**src/rtl/ifid_fetch_stage_pkg.sv**
```systemverilog
// Shared IF/ID constants and helpers; decode and forwarding logic reuse the
// instruction field positions and the hard-wired zero register defined here.
package ifid_fetch_stage_pkg;

    localparam logic [31:0] NOP_INSTR = 32'h0000_0000;

    localparam int RS_MSB = 25;
    localparam int RS_LSB = 21;
    localparam int RT_MSB = 20;
    localparam int RT_LSB = 16;

    localparam logic [4:0] REG_ZERO = 5'd0;

    // Number of source-register fields a dependent instruction can read.
    localparam int NUM_SRC = 2;

    typedef enum logic [1:0] {
        UPD_NORMAL,
        UPD_HOLD,
        UPD_BRANCH
    } upd_e;

    function automatic logic [15:0] sat_inc16(input logic [15:0] v);
        return (v == 16'hFFFF) ? v : v + 16'd1;
    endfunction

endpackage

```
**src/rtl/ifid_fetch_stage_hazard.sv**
```systemverilog
// Load-use hazard detector: flags when the load in EX writes a register that
// the instruction sitting in IF/ID reads as rs or rt. Purely combinational.
module load_use_hazard_unit
    import ifid_fetch_stage_pkg::*;
(
    input  logic       ifid_valid,
    input  logic [4:0] ifid_rs,
    input  logic [4:0] ifid_rt,
    input  logic       idex_mem_read,
    input  logic [4:0] idex_write_reg,
    output logic       hazard_bubble
);

    logic [NUM_SRC-1:0][4:0] src;
    logic [NUM_SRC-1:0]      src_match;

    assign src[0] = ifid_rs;
    assign src[1] = ifid_rt;

    for (genvar s = 0; s < NUM_SRC; s++) begin : g_src
        assign src_match[s] = (src[s] == idex_write_reg);
    end

    // $0 is hard-wired, so a load targeting it never produces a dependency.
    assign hazard_bubble = ifid_valid & idex_mem_read
                         & (idex_write_reg != REG_ZERO) & (|src_match);

endmodule

```
**src/rtl/ifid_fetch_stage.sv**
```systemverilog
// Instruction fetch stage with IF/ID pipeline register and load-use stall.
// Optional: define IFID_STALL_COUNT_EN to add a saturating Stall_Count output.
module ifid_fetch_stage
    import ifid_fetch_stage_pkg::*;
#(
    parameter logic [31:0] RESET_PC = 32'h0000_0000,
    parameter int unsigned PC_STEP  = 4
) (
    input  logic        Clk,
    input  logic        Reset,
    output logic [31:0] IMem_Addr,
    input  logic [31:0] IMem_Data,
    input  logic        Ext_Stall,
    input  logic        Branch_Taken,
    input  logic [31:0] Branch_Target,
    input  logic        IDEX_MemRead,
    input  logic [4:0]  IDEX_WriteReg,
    output logic [31:0] IFID_Instruction,
    output logic [31:0] IFID_PC4,
    output logic        IFID_Valid,
    output logic        Hazard_Bubble
`ifdef IFID_STALL_COUNT_EN
    ,
    output logic [15:0] Stall_Count
`endif
);

    localparam logic [31:0] STEP = 32'(PC_STEP);

    logic [31:0] pc;
    logic [31:0] pc_plus;
    logic        hold;
    upd_e        upd;

    // Targets are word aligned; the low bits of the redirect are dropped.
    logic unused_target_lsbs;
    assign unused_target_lsbs = &{1'b0, Branch_Target[1:0]};

    assign IMem_Addr = pc;
    assign pc_plus   = pc + STEP;

    load_use_hazard_unit u_hazard (
        .ifid_valid     (IFID_Valid),
        .ifid_rs        (IFID_Instruction[RS_MSB:RS_LSB]),
        .ifid_rt        (IFID_Instruction[RT_MSB:RT_LSB]),
        .idex_mem_read  (IDEX_MemRead),
        .idex_write_reg (IDEX_WriteReg),
        .hazard_bubble  (Hazard_Bubble)
    );

    assign hold = Hazard_Bubble | Ext_Stall;

    // A redirect squashes whatever is stalled, so it outranks hold.
    always_comb begin
        upd = UPD_NORMAL;
        if (Branch_Taken)
            upd = UPD_BRANCH;
        else if (hold)
            upd = UPD_HOLD;
    end

    always_ff @(posedge Clk) begin
        if (Reset) begin
            pc               <= RESET_PC;
            IFID_Instruction <= NOP_INSTR;
            IFID_PC4         <= 32'h0;
            IFID_Valid       <= 1'b0;
        end else begin
            case (upd)
                UPD_BRANCH: begin
                    pc               <= {Branch_Target[31:2], 2'b00};
                    IFID_Instruction <= NOP_INSTR;
                    IFID_PC4         <= 32'h0;
                    IFID_Valid       <= 1'b0;
                end
                UPD_NORMAL: begin
                    pc               <= pc_plus;
                    IFID_Instruction <= IMem_Data;
                    IFID_PC4         <= pc_plus;
                    IFID_Valid       <= 1'b1;
                end
                default: ;
            endcase
        end
    end

`ifdef IFID_STALL_COUNT_EN
    always_ff @(posedge Clk) begin
        if (Reset)
            Stall_Count <= 16'h0;
        else if (upd == UPD_HOLD)
            Stall_Count <= sat_inc16(Stall_Count);
    end
`endif

endmodule

```
**config.mk**
```make
export PLATFORM = ihp-sg13g2
export DESIGN_NAME = ifid_fetch_stage
export DESIGN_NICKNAME = d
export VERILOG_FILES = /design/src/rtl/ifid_fetch_stage_pkg.sv /design/src/rtl/ifid_fetch_stage_hazard.sv /design/src/rtl/ifid_fetch_stage.sv
export SDC_FILE = /design/constraint.sdc
export NUM_CORES = 1
export LEC_CHECK = 0
export BUFFER_PORTS_ARGS = -buffer_cell sg13g2_buf_2
export CAP_MARGIN = 30
export CORE_ASPECT_RATIO = 1.2
export CORE_MARGIN = 20
export CORE_UTILIZATION = 52
export DETAILED_ROUTE_END_ITERATION = 12
export PLACE_DENSITY = 0.81
export SYNTH_ARGS = -nofsm -noshare
export SYNTH_HDL_FRONTEND = slang
export SYNTH_HIERARCHICAL = 1
export SYNTH_SLANG_ARGS = --single-unit
export TNS_END_PERCENT = 20
```
**constraint.sdc**
```tcl
create_clock -name Clk -period 2.22 [get_ports Clk]
set_clock_uncertainty 0.15 [all_clocks]
set_input_delay 0.555 -clock Clk [delete_from_list [all_inputs] [get_ports Clk]]
set_output_delay 0.555 -clock Clk [all_outputs]
set_load 0.1 [all_outputs]
```
; ---- After elaboration in Yosys (flattened, before gate mapping)
; Index checks and enable logic that the tools add are counted.
[word_totals]
regBits = 97
out_inout_bits = 98
in_bits = 74
elab_cells = 22
[op_classes]
muxes = 6
bitwise = 4
n_reduce_logical = 4
n_eq_ne = 3
addsub = 1
[ops]
columns = operator, n
row1 = 32-bit one-hot mux with 2 select lines, 3
row2 = 32-bit by 3-bit adder with 32-bit output (second input constant), 1
row3 = 5-bit == test, 2
row4 = 5-bit nonzero test, 1
row5 = 1-bit AND, 3
row6 = 2-bit == test (second input constant), 1
row7 = 2-bit logical NOT, 1
row8 = 2-bit 2-to-1 mux, 1
row9 = 1-bit one-hot mux with 2 select lines, 1
row10 = 2-bit nonzero test, 1
row11 = 2-bit OR reduction, 1
row12 = 1-bit 2-to-1 mux, 1
row13 = 1-bit bitwise OR, 1

; ---- Longest topological paths before layout
; Gate-level depths: netlist (run 1).
[depth]
depth_word = 8
depth_mapped = 11
ltp_nobuf = 9

; ---- Cells and area by module
; Netlist (run 1), hierarchy kept.
[by_module_without_submodules]
columns = mod, n_inst, area_each_um2, cells_each, seq_area_each_um2
row1 = ifid_fetch_stage, 1, 8758.0, 545, 4556.0
row2 = load_use_hazard_unit, 1, 234.1, 18, 0.0

; ---- Least setup slack after synthesis (run 1)
; OpenSTA, ideal clock, no wires.
[synth_timing]
path_kind = input port to flip-flop
from = input IDEX_WriteReg[4]
to = register IFID_Instruction[21]
slack_ps = -419
required_time_ps = 1944
t_arrival_ps = 2363
path_buffers = 3
stages = 10
setup_ps = 126
path_cell_list = xor2_1 > nor3_2 > nand3_1 > a21oi_1 > or2_1 > buf_1 > buf_1 > buf_1 > nand2_1 > a21oi_1
[synth_via]
elab_chain_cells = 8
word_cells_on_any_way = 13
classes_between = eq/ne (3) / mux (3) / bitwise (3) / reduce/logical (4)
[synth_rtl]
columns = item, line_no
row1 = start: declaration, ifid_fetch_stage.sv:17  ; input logic [4:0] IDEX_WriteReg,
row2 = 5-bit == test or 5-bit nonzero test (tied branches), "ifid_fetch_stage_hazard.sv:21, ifid_fetch_stage_hazard.sv:26"
row3 = 2-bit OR reduction or 1-bit AND (tied branches), ifid_fetch_stage_hazard.sv:26  ; & (idex_write_reg != REG_ZERO) & (|src_match);
row4 = 1-bit AND (*), ifid_fetch_stage_hazard.sv:26
row5 = via Hazard_Bubble, ifid_fetch_stage.sv:21  ; output logic Hazard_Bubble
row6 = 1-bit bitwise OR (*), ifid_fetch_stage.sv:51  ; assign hold = Hazard_Bubble | Ext_Stall;
row7 = 1-bit 2-to-1 mux (*), ifid_fetch_stage.sv:58  ; else if (hold)
row8 = 2-bit 2-to-1 mux (*), ifid_fetch_stage.sv:56  ; if (Branch_Taken)
row9 = 2-bit == test or 2-bit logical NOT (tied branches), ifid_fetch_stage.sv:69  ; case (upd)
row10 = 32-bit one-hot mux with 2 select lines or 2-bit nonzero test (tied branches), -
row11 = end signal: assignment, ifid_fetch_stage.sv:78  ; IFID_Instruction <= IMem_Data;
row12 = end: declaration, ifid_fetch_stage.sv:18  ; output logic [31:0] IFID_Instruction,
; The timed path passes the listed nets; every way through them passes the cells marked *.
; A chain may end at the register's enable or synchronous reset.

; ---- Final worst setup path (run 1)
[layout_timing]
from = input IDEX_WriteReg[2]
to = output Hazard_Bubble
[layout_via]
elab_chain_cells = 3
word_cells_on_any_way = 6
classes_between = eq/ne (2) / bitwise (2) / reduce/logical (2)
[layout_rtl]
columns = item, line_no
row1 = 5-bit == test or 5-bit nonzero test (tied branches), "ifid_fetch_stage_hazard.sv:21, ifid_fetch_stage_hazard.sv:26"
row2 = 2-bit OR reduction or 1-bit AND (tied branches), ifid_fetch_stage_hazard.sv:26
row3 = 1-bit AND (*), ifid_fetch_stage_hazard.sv:26
row4 = end: declaration, ifid_fetch_stage.sv:21
; Every way passes the cells marked *; elsewhere a longest branch is shown, timed or not.

==> results of run 1 <==
[final timing paths]
path / to / slack [ps] / cells past startpoint
max: Hazard_Bubble / 180 / 6
min: IFID_Instruction[6] / 150 / 2
max reg2reg: IFID_PC4[23] / 250 / 7
min reg2reg: IFID_Instruction[6] / 150 / 2
[sequential cells by signal, indices dropped and copies added, names as in the netlist]
signal            cells
IFID_PC4             30
IMem_Addr            30
IFID_Valid            1
IFID_Instruction     32
[area by class of cell]
class                   count  area, µm²
clock buffers              28        829
clock inverters             3       16.3
fillers                   780       4610
inverters                   5       27.2
multi-input cells         406       3920
flip-flops and latches     93       4560
tie cells                  97        704
repair buffers            231       2040
[power groups by stage]
stage / registers (mW) / logic, mW / clock network [mW]
2_1_floorplan: 2.64 / 0.180 / 0
3_3_place_gp: 2.41 / 0.551 / 0
3_5_place_dp: 2.42 / 0.561 / 0
4_1_cts: 2.40 / 0.564 / 1.68
5_1_grt: 2.41 / 0.599 / 1.75
6_report: 2.40 / 0.565 / 1.66
[worst max-delay path: stages]
cell and delay (ps):
buf_2 80, xor2_1 120, nor3_2 100, nand3_1 110, a21oi_2 130, buf_2 250
[synth_stat cells, types with 7 or more instances]
cell type  number
xor2_1         37
nor2_1         29
o21ai_1        41
nand3_1        28
dfrbpq_1       93
nand2_1        97
nor4_1          7
nand4_1        16
and2_1          8
nor3_1         12
a21oi_1        81
buf_1          47
xnor2_1        24
[cell families (layout without fill, tap and decap cells)]
group                  Yosys count  in the layout
AND/OR/NAND/NOR                220            220
AO/OA/AOI/OAI                  125            125
XOR/XNOR                        61             61
other                            2             97
buffers and inverters           62            267
flip-flops                      93             93
[metal layers]
layer   track usage (%)  part of all wire [%]
Metal2             26.8                    55
Metal3             14.8                    42
Metal4           0.0466                   2.6
Metal5                0                 0.046
==> metrics.cfg, run 1 <==
[detailed_routing]
avgViaCountPerCell = 5.47
wire_per_inst_um = 25.3
first_pass_iters = 4
wl_metal2_um = 12000
drc = 0
num_vias = 4717
antenna_left = 0
routed_wl_um = 21800
first_iter_violations = 336
wl_metal3_um = 9220
wl_metal4_um = 562

[floorplanning]
start_util_pct = 53.8
num_rows = 37
io_pins = 172
fp.dieArea_um2 = 29500
fp.dieH_um = 184
tap_cells = 0
coreArea_um2 = 16700
die_w_um = 160

[synth]
syn_area_um2 = 8990
synth_area_per_cell_um2 = 16.0
synth_xor_area_share_pct = 9.85
synth_flop_cell = dfrbpq_1
synth.distinct_cells = 30
synth_top_area_share_pct = 50.7
ys_ff_latch = 93
synthSimpleGateAreaFrac_pct = 21.0
synth_mux_area_share_pct = 0
netlist.top_cell.by_area = dfrbpq_1
synthCells = 563
synth_area_leaders = dfrbpq_1 (51%), a21oi_1 (8.2%), nand2_1 (7.8%)
yosys_warnings = 4
synth_comb_area_leader = simple AND/OR/NAND/NOR gates
yosysSeqAreaShare_pct = 50.7
synth_compound_area_share_pct = 12.7

[pwr]
finalPower_mw = 4.62
p_comb_share_pct = 12.2
switchingPower_mw = 0.989
power.leakage_nw = 363
vdd_drop_max_uv = 5580
p_int_mw = 3.63
clockPowerShare_pct = 35.9
switching_share_pct = 21.4
seqPwrFrac_pct = 51.9
power.density_nw_per_um2 = 382

[setup_path]
reg2reg_from = IMem_Addr[3]
cp.arrival_ps = 1340
critPathMaxFanout = 3
crit_type = in2out
worstSetupEndpointType = output port
timing.critical_path.from = IDEX_WriteReg[2]
crit_required_ps = 1510
cp-start-kind = primary input

[clock_network]
cts.sinks = 93
htree_levels = 4
post_cts_resized = 0
root_buffer = buf_8
postCtsHoldBufs = 0
cts.reportedPaths.clkPinSlew_ps = 30
cts_tree = built
clock_tree.buffer_depth = 2
cts_setup_buffers = 0
insertion_delay_ps = 290
cts_inserted_buffers = 17

[sta]
fin_crit_ps = 2040
relSlewSlack_pct = 77.4
hold_viol = 0
rsz0062_at_grt = false
setup_ws_ps = 176
finalSetupViolCount = 0
timing.final.crit_share_pct = 92.1
tightestPinTransition_ps = 566
max_freq_mhz = 489
whs_ps = 146
fin_setup_tns_ps = 0
drv_slew = 0
drv_fanout = 1

[final_layout]
syn2layout_area_growth_pct = 34.6
mostFrequentLayoutCells = buf_2 (171), nand2_1 (97), tiehi (93)
diodes = 0
nNetsFinal = 925
fin_util_pct = 72.4
final_layout_size_suffix_gt1_share_pct = 23.3
final_common_cell = buf_2
stdcell_count = 863
postLayoutCellArea_um2 = 12100

[global_routing]
grt_usage_pct = 10.0
overflow = 0
antenna_found_initial = 0
grt_pass1_wl_um = 33400
grt_max_degree = 17
grt_pass1_vias = 4814

[run]
cap_viol_max_count = 0

[placed_design]
gp_congestion = 0.582
preCtsSetupSlack_ps = 44.0
dp_cells = 832
placed_area_um2 = 11300
hpwl_um = 17800
portBuffers = 165

[min_path]
hold_class = reg2reg
hold_start = IFID_Instruction[6]

[outcome]
violations = fanout limit
status = complete, but fails checks

No activity file was read; power rests on OpenSTA's default activity.
==> run 2, diff against run 1 <==
CORE_UTILIZATION = 48   (was 52)
PLACE_DENSITY = 0.77   (was 0.81)
SYNTH_HIERARCHICAL = not set   (was 1)
clock period = 1.8 ns   (was 2.22 ns; I/O delays follow)
==> run 2 against run 1 <==
Compared with the run above:
- the flow still finishes with violations (fanout limit)
- non-clock buffer count is 16 higher
- combinational power is 48% higher
- sequential share of layout area is 2.6 points lower
- final cell count is 3.0% higher
- setup slack worse by 170 ps
- sequential power is 23% higher
- routed wire length is 0.50% higher
- critical path type unchanged
- largest cell class unchanged
- highest routed layer unchanged
==> metrics.cfg, run 2 <==
[pwr]
seqPwrFrac_pct = 50.6  ; -1.3 points
p_comb_share_pct = 14.3  ; +2.1 points
switchingPower_mw = 1.27  ; +29%
finalPower_mw = 5.86  ; +27%
vdd_drop_max_uv = 9880  ; +77%
clockPowerShare_pct = 35.2  ; -0.7 points
switching_share_pct = 21.8  ; +0.36 points
p_int_mw = 4.59  ; +26%
power.leakage_nw = 487  ; +34%
power.density_nw_per_um2 = 450  ; +18%

[placed_design]
hpwl_um = 17600  ; -1.4%
gp_congestion = 0.591  ; +1.4%
placed_area_um2 = 11900  ; +5.8%
portBuffers = 165  ; unchanged

[synth]
ys_ff_latch = 93  ; unchanged
synth_area_per_cell_um2 = 16.9  ; +5.7%
yosys_warnings = 1  ; -3
synth_top_area_share_pct = 47.8  ; -2.9 points
synthCells = 565  ; +0.36%
syn_area_um2 = 9540  ; +6.1%
synth_common_cells = dfrbpq_1 (93), o21ai_1 (58), nor2_1 (52)
netlist.top_cell.by_area = dfrbpq_1
yosysSeqAreaShare_pct = 47.8  ; -2.9 points
synth_flop_cell = dfrbpq_1
synth.distinct_cells = 29  ; -3.3%
yosysMostFrequentCell = dfrbpq_1
synth_area_leaders = dfrbpq_1 (48%), xor2_1 (7.0%), mux2_1 (6.1%)

[min_path]
hold_start = IFID_PC4[2]
hold_class = reg2reg

[floorplanning]
start_util_pct = 49.2  ; -4.6 points
io_pins = 172  ; unchanged
num_rows = 40  ; +8.1%
fp.dieH_um = 194  ; +5.6%
fp.dieArea_um2 = 32800  ; +11%
tap_cells = 0  ; unchanged
die_w_um = 169  ; +5.4%
coreArea_um2 = 19400  ; +16%

[global_routing]
busiest_layer = Metal2
grtUsagemetal3_pct = 13.9  ; -0.93 points
antenna_found_initial = 0  ; unchanged
grt_pass1_vias = 4790  ; -0.50%
grt_usage_pct = 8.87  ; -1.2 points
overflow = 0  ; unchanged
grt_max_degree = 17  ; unchanged
metal4_usage_pct = 0.0136  ; -0.033 points
grt_use_metal2_pct = 22.5  ; -4.3 points
grt_pass1_wl_um = 32800  ; -1.6%

[detailed_routing]
first_pass_iters = 4  ; unchanged
antenna_left = 0  ; unchanged
drc = 0  ; unchanged
wire_per_inst_um = 24.7  ; -2.4%
routed_wl_um = 21900  ; +0.50%
num_vias = 4719  ; +0.042%
wl_metal3_um = 9440  ; +2.4%
wl_metal4_um = 613  ; +9.1%
first_iter_violations = 215  ; -36%
avgViaCountPerCell = 5.31  ; -2.9%
wl_metal2_um = 11900  ; -1.3%

[final_layout]
syn2layout_area_growth_pct = 36.7
final_common_cell = buf_2
postLayoutCellArea_um2 = 13000  ; +7.7%
fillCellCount = 960  ; +23%
regMostFlops = IFID_Instruction
fin_util_pct = 67.3  ; -5.1 points
final_layout_size_suffix_gt1_share_pct = 26.7  ; +3.4 points
largest_reg_flops = 32  ; unchanged
mostFrequentLayoutCells = buf_2 (182), tiehi (93), dfrbpq_1 (83)
diodes = 0  ; unchanged
nNetsFinal = 950  ; +2.7%

[sta]
fin_setup_tns_ps = 0  ; unchanged
fin_crit_ps = 1800
drv_slew = 0  ; unchanged
relSlewSlack_pct = 85.9  ; +8.4 points
finalSetupViolCount = 0  ; unchanged
max_freq_mhz = 557
tightestPinTransition_ps = 354  ; -211 ps
drv_fanout = 1  ; unchanged
hold_viol = 0  ; unchanged
rsz0062_at_grt = true
timing.final.crit_share_pct = 99.7

[clock_network]
cts_inserted_buffers = 17  ; unchanged
htree_levels = 4  ; unchanged
root_buffer = buf_8
cts.sinks = 93  ; unchanged
clock_tree.buffer_depth = 2  ; unchanged
insertion_delay_ps = 300  ; about the same
cts_tree = built
postCtsHoldBufs = 0  ; unchanged
cts.reportedPaths.clkPinSlew_ps = 30  ; about the same

[setup_path]
cp-start-kind = primary input
worstReg2RegEnd = IFID_PC4[17]
reg2regPathDepth = 12  ; +5
critPathMaxFanout = 3  ; unchanged
crit_type = in2out
worstSetupEndpointType = output port
crit_end = Hazard_Bubble
rrSetupSlack_ps = 100  ; -150 ps
reg2reg_from = IFID_Instruction[24]
crit_required_ps = 1200  ; -310 ps
cp.arrival_ps = 1200  ; -140 ps
timing.critical_path.from = IDEX_WriteReg[3]

[outcome]
status = complete, but fails checks
violations = fanout limit

[run]
cap_viol_max_count = 0  ; unchanged

run 2: cell types whose count changed after synthesis, sizes merged, moves of 16 or more:
cell	change
nand3	-16
nor2	+23
mux2	+32
nor2b	+27
and2	+25
a21oi	-51
nor3	+37
nand2	-86
o21ai	+17
run 2: cell type report:
class	instances	area (µm²)	share of cell area, %
Sequential cell	93	4570	35.1
Multi-Input combinational cell	407	4370	33.5
Timing Repair Buffer	247	2470	18.9
Clock buffer	29	836	6.42
Tie cell	97	704	5.40
Inverter	13	70.8	0.543
Clock inverter	3	16.3	0.125
run 2: critical path, stage by stage:
cell and delay [ps]:
buf_16 60, xor2_1 110, nor3_2 110, a22oi_1 130
buf_2 110, nor2_2 110, buf_16 120
run 2: power groups by stage:
stage               sequential [mW]  clock [mW]  combinational (mW)
detailed placement             2.99           0               0.806
global route                   2.97        2.18               0.886
CTS                            2.96        2.11               0.820
floorplan                      3.30           0               0.294
global placement               2.98           0               0.797
finish                         2.96        2.06               0.837
run 2: repair_timing:
item,in CTS,in global routing
gates resized for setup,5,16
setup buffers,7,4
pin swaps,5,7
endpoints found under the setup margin,1,54
cloned,0,0
run 2: cells by family after synthesis:
group                  synth area share (%)
AO/OA/AOI/OAI                          8.48
XOR/XNOR                               10.0
buffers and inverters                  6.73
flip-flops                             47.8
multiplexers                           6.09
other                                 0.152
AND/OR/NAND/NOR                        20.7
run 2: worst min-delay path by stage:
stage                              to  cells after the start
after CTS                 IFID_PC4[2]                      2
after global placement    IFID_PC4[2]                      2
after floorplan           IFID_PC4[2]                      2
final                     IFID_PC4[2]                      2
after global routing      IFID_PC4[2]                      2
after detailed placement  IFID_PC4[2]                      2
run 2: through the flow:
step	hold WS [ps]	setup slack (ps)	instances
after floorplan	399	-67.1	660
after global placement	137	-117	846
after detailed placement	142	-138	846
after CTS	150	0.388	885
after global routing	163	-53.5	889
final	148	4.69	889
run 2: routing by layer:
metal,vias to the layer above,share of wire [%]
Metal1,2514,-
Metal2,2075,54
Metal3,126,43
Metal4,4,2.8
Metal5,-,0.046
==> run 3, diff against run 2 <==
CORE_UTILIZATION = 47   (was 48)
SYNTH_HIERARCHICAL = 1   (was not set)
==> run 3 against run 2 <==
Compared with the run above:
- the run still ends with fanout limit unresolved
- largest cell class unchanged
- final area is 5.9% lower
- sequential cell count unchanged
- clock-buffer cell count fell by 1
- non-clock buffer count decreased by 1
- sequential share of layout area grew 2.2 points
==> metrics.cfg, run 3 (synthesis results as in run 1) <==
[outcome]
status = complete, but fails checks
violations = fanout limit

[sta]
fin_crit_ps = 1780  ; -11.3 ps
setup_ws_ps = 16.0  ; +11.3 ps
tightestPinTransition_ps = 272  ; -82.5 ps
finalSetupViolCount = 0  ; unchanged
timing.final.crit_share_pct = 99.1  ; -0.63 points
fin_setup_tns_ps = 0  ; unchanged
max_freq_mhz = 561  ; +0.63%
drv_fanout = 1  ; unchanged
hold_viol = 0  ; unchanged
rsz0062_at_grt = true
drv_slew = 0  ; unchanged
relSlewSlack_pct = 89.2  ; +3.3 points

[placed_design]
hpwl_um = 17700  ; +0.85%
preCtsSetupSlack_ps = -258  ; -120 ps
gp_congestion = 0.602  ; +1.9%
placed_area_um2 = 11400  ; -4.4%
portBuffers = 165  ; unchanged

[final_layout]
final_common_cell = buf_2
fin_util_pct = 66.2  ; -1.1 points
mostFrequentLayoutCells = buf_2 (176), nand2_1 (97), tiehi (93)
largest_reg_flops = 32  ; unchanged
final_layout_size_suffix_gt1_share_pct = 24.5  ; -2.2 points
nNetsFinal = 940  ; -1.1%
syn2layout_area_growth_pct = 36.4
postLayoutCellArea_um2 = 12300  ; -5.9%
diodes = 0  ; unchanged
regMostFlops = IFID_Instruction

[detailed_routing]
wire_per_inst_um = 24.6  ; -0.34%
first_iter_violations = 252  ; +17%
drc = 0  ; unchanged
num_vias = 4671  ; -1.0%
antenna_left = 0  ; unchanged
avgViaCountPerCell = 5.32  ; +0.22%
first_pass_iters = 4  ; unchanged
routed_wl_um = 21600  ; -1.6%

[floorplanning]
coreArea_um2 = 18500  ; -4.3%
tap_cells = 0  ; unchanged
num_rows = 39  ; -2.5%
die_w_um = 166  ; -1.4%
fp.dieH_um = 192  ; -1.5%
start_util_pct = 48.5  ; -0.73 points
io_pins = 172  ; unchanged
fp.dieArea_um2 = 31800  ; -2.9%

[clock_network]
cts.sinks = 93  ; unchanged
clock_tree.buffer_depth = 2  ; unchanged
cts_tree = built
insertion_delay_ps = 300  ; about the same
cts.reportedPaths.clkPinSlew_ps = 30  ; about the same
cts_inserted_buffers = 17  ; unchanged
postCtsHoldBufs = 0  ; unchanged
cts_setup_buffers = 0  ; -7
htree_levels = 4  ; unchanged
root_buffer = buf_8

[pwr]
finalPower_mw = 5.72  ; -2.5%
vdd_drop_max_uv = 9520  ; -3.7%
power.leakage_nw = 463  ; -4.9%
power.density_nw_per_um2 = 466  ; +3.6%

[global_routing]
grt_pass1_wl_um = 32900  ; +0.15%
overflow = 0  ; unchanged
grt_max_degree = 17  ; unchanged
grt_usage_pct = 9.13  ; +0.26 points
antenna_found_initial = 0  ; unchanged
grt_pass1_vias = 4702  ; -1.8%

[setup_path]
crit_end = Hazard_Bubble
rrSetupSlack_ps = 140  ; +40 ps
timing.critical_path.from = IDEX_WriteReg[0]
cp-start-kind = primary input
reg2regPathDepth = 10  ; -2
cp.arrival_ps = 1180  ; -20 ps
worstReg2RegEnd = IFID_Instruction[3]
critPathMaxFanout = 3  ; unchanged
worstSetupEndpointType = output port
reg2reg_from = IFID_Instruction[21]
crit_type = in2out
crit_required_ps = 1200  ; about the same

[run]
cap_viol_max_count = 0  ; unchanged

[min_path]
hold_class = reg2reg

[run 3: worst min path at each step]
stage / from / to / slack (ps) / cells past startpoint
2_1_floorplan: IFID_Instruction[16] / IFID_Instruction[16] / 300 / 2
3_3_place_gp: IFID_Instruction[11] / IFID_Instruction[11] / 130 / 2
3_5_place_dp: IFID_Instruction[26] / IFID_Instruction[26] / 140 / 2
4_1_cts: IFID_Instruction[26] / IFID_Instruction[26] / 150 / 2
5_1_grt: IMem_Data[2] / IFID_Instruction[2] / 150 / 3
6_report: IFID_Instruction[12] / IFID_Instruction[12] / 140 / 2
[run 3: final cells by class]
cell class              instances  area (µm²)
fillers                       947        6270
flip-flops and latches         93        4570
multi-input cells             406        3930
repair buffers                246        2180
clock buffers                  28         829
tie cells                      97         704
inverters                       5        27.2
clock inverters                 3        16.3
[run 3: repair_timing]
| action | 4_1_cts | 5_1_grt |
|---|---|---|
| hold endpoints to repair | 0 | 0 |
| endpoints found under the setup margin | 0 | 21 |
| resized for setup | 0 | 6 |
[run 3: stage by stage]
stage	hold WS, ps	std cells
after detailed placement	138	847
after floorplan	296	658
final	143	878
after global placement	133	845
after CTS	146	878
after global routing	150	878
[run 3: metal layers]
metal   wire length [µm]  share of wire (%)  GRT usage, %
Metal2             11800                 54          23.8
Metal5                 0                  0             0
Metal4               444                2.1        0.0144
Metal3              9400                 44          14.0
[run 3: worst max-delay path, cell delays in order]
cell and delay, ps:
buf_2 80, xor2_1 110, nor3_2 100, nand3_1 100, a21oi_2 120, buf_1 110, buf_8 110
[run 3: where the power goes]
group / internal [mW] / switching (mW)
registers: 2.90 / 0.0544
clock network: 1.40 / 0.649
logic: 0.183 / 0.523
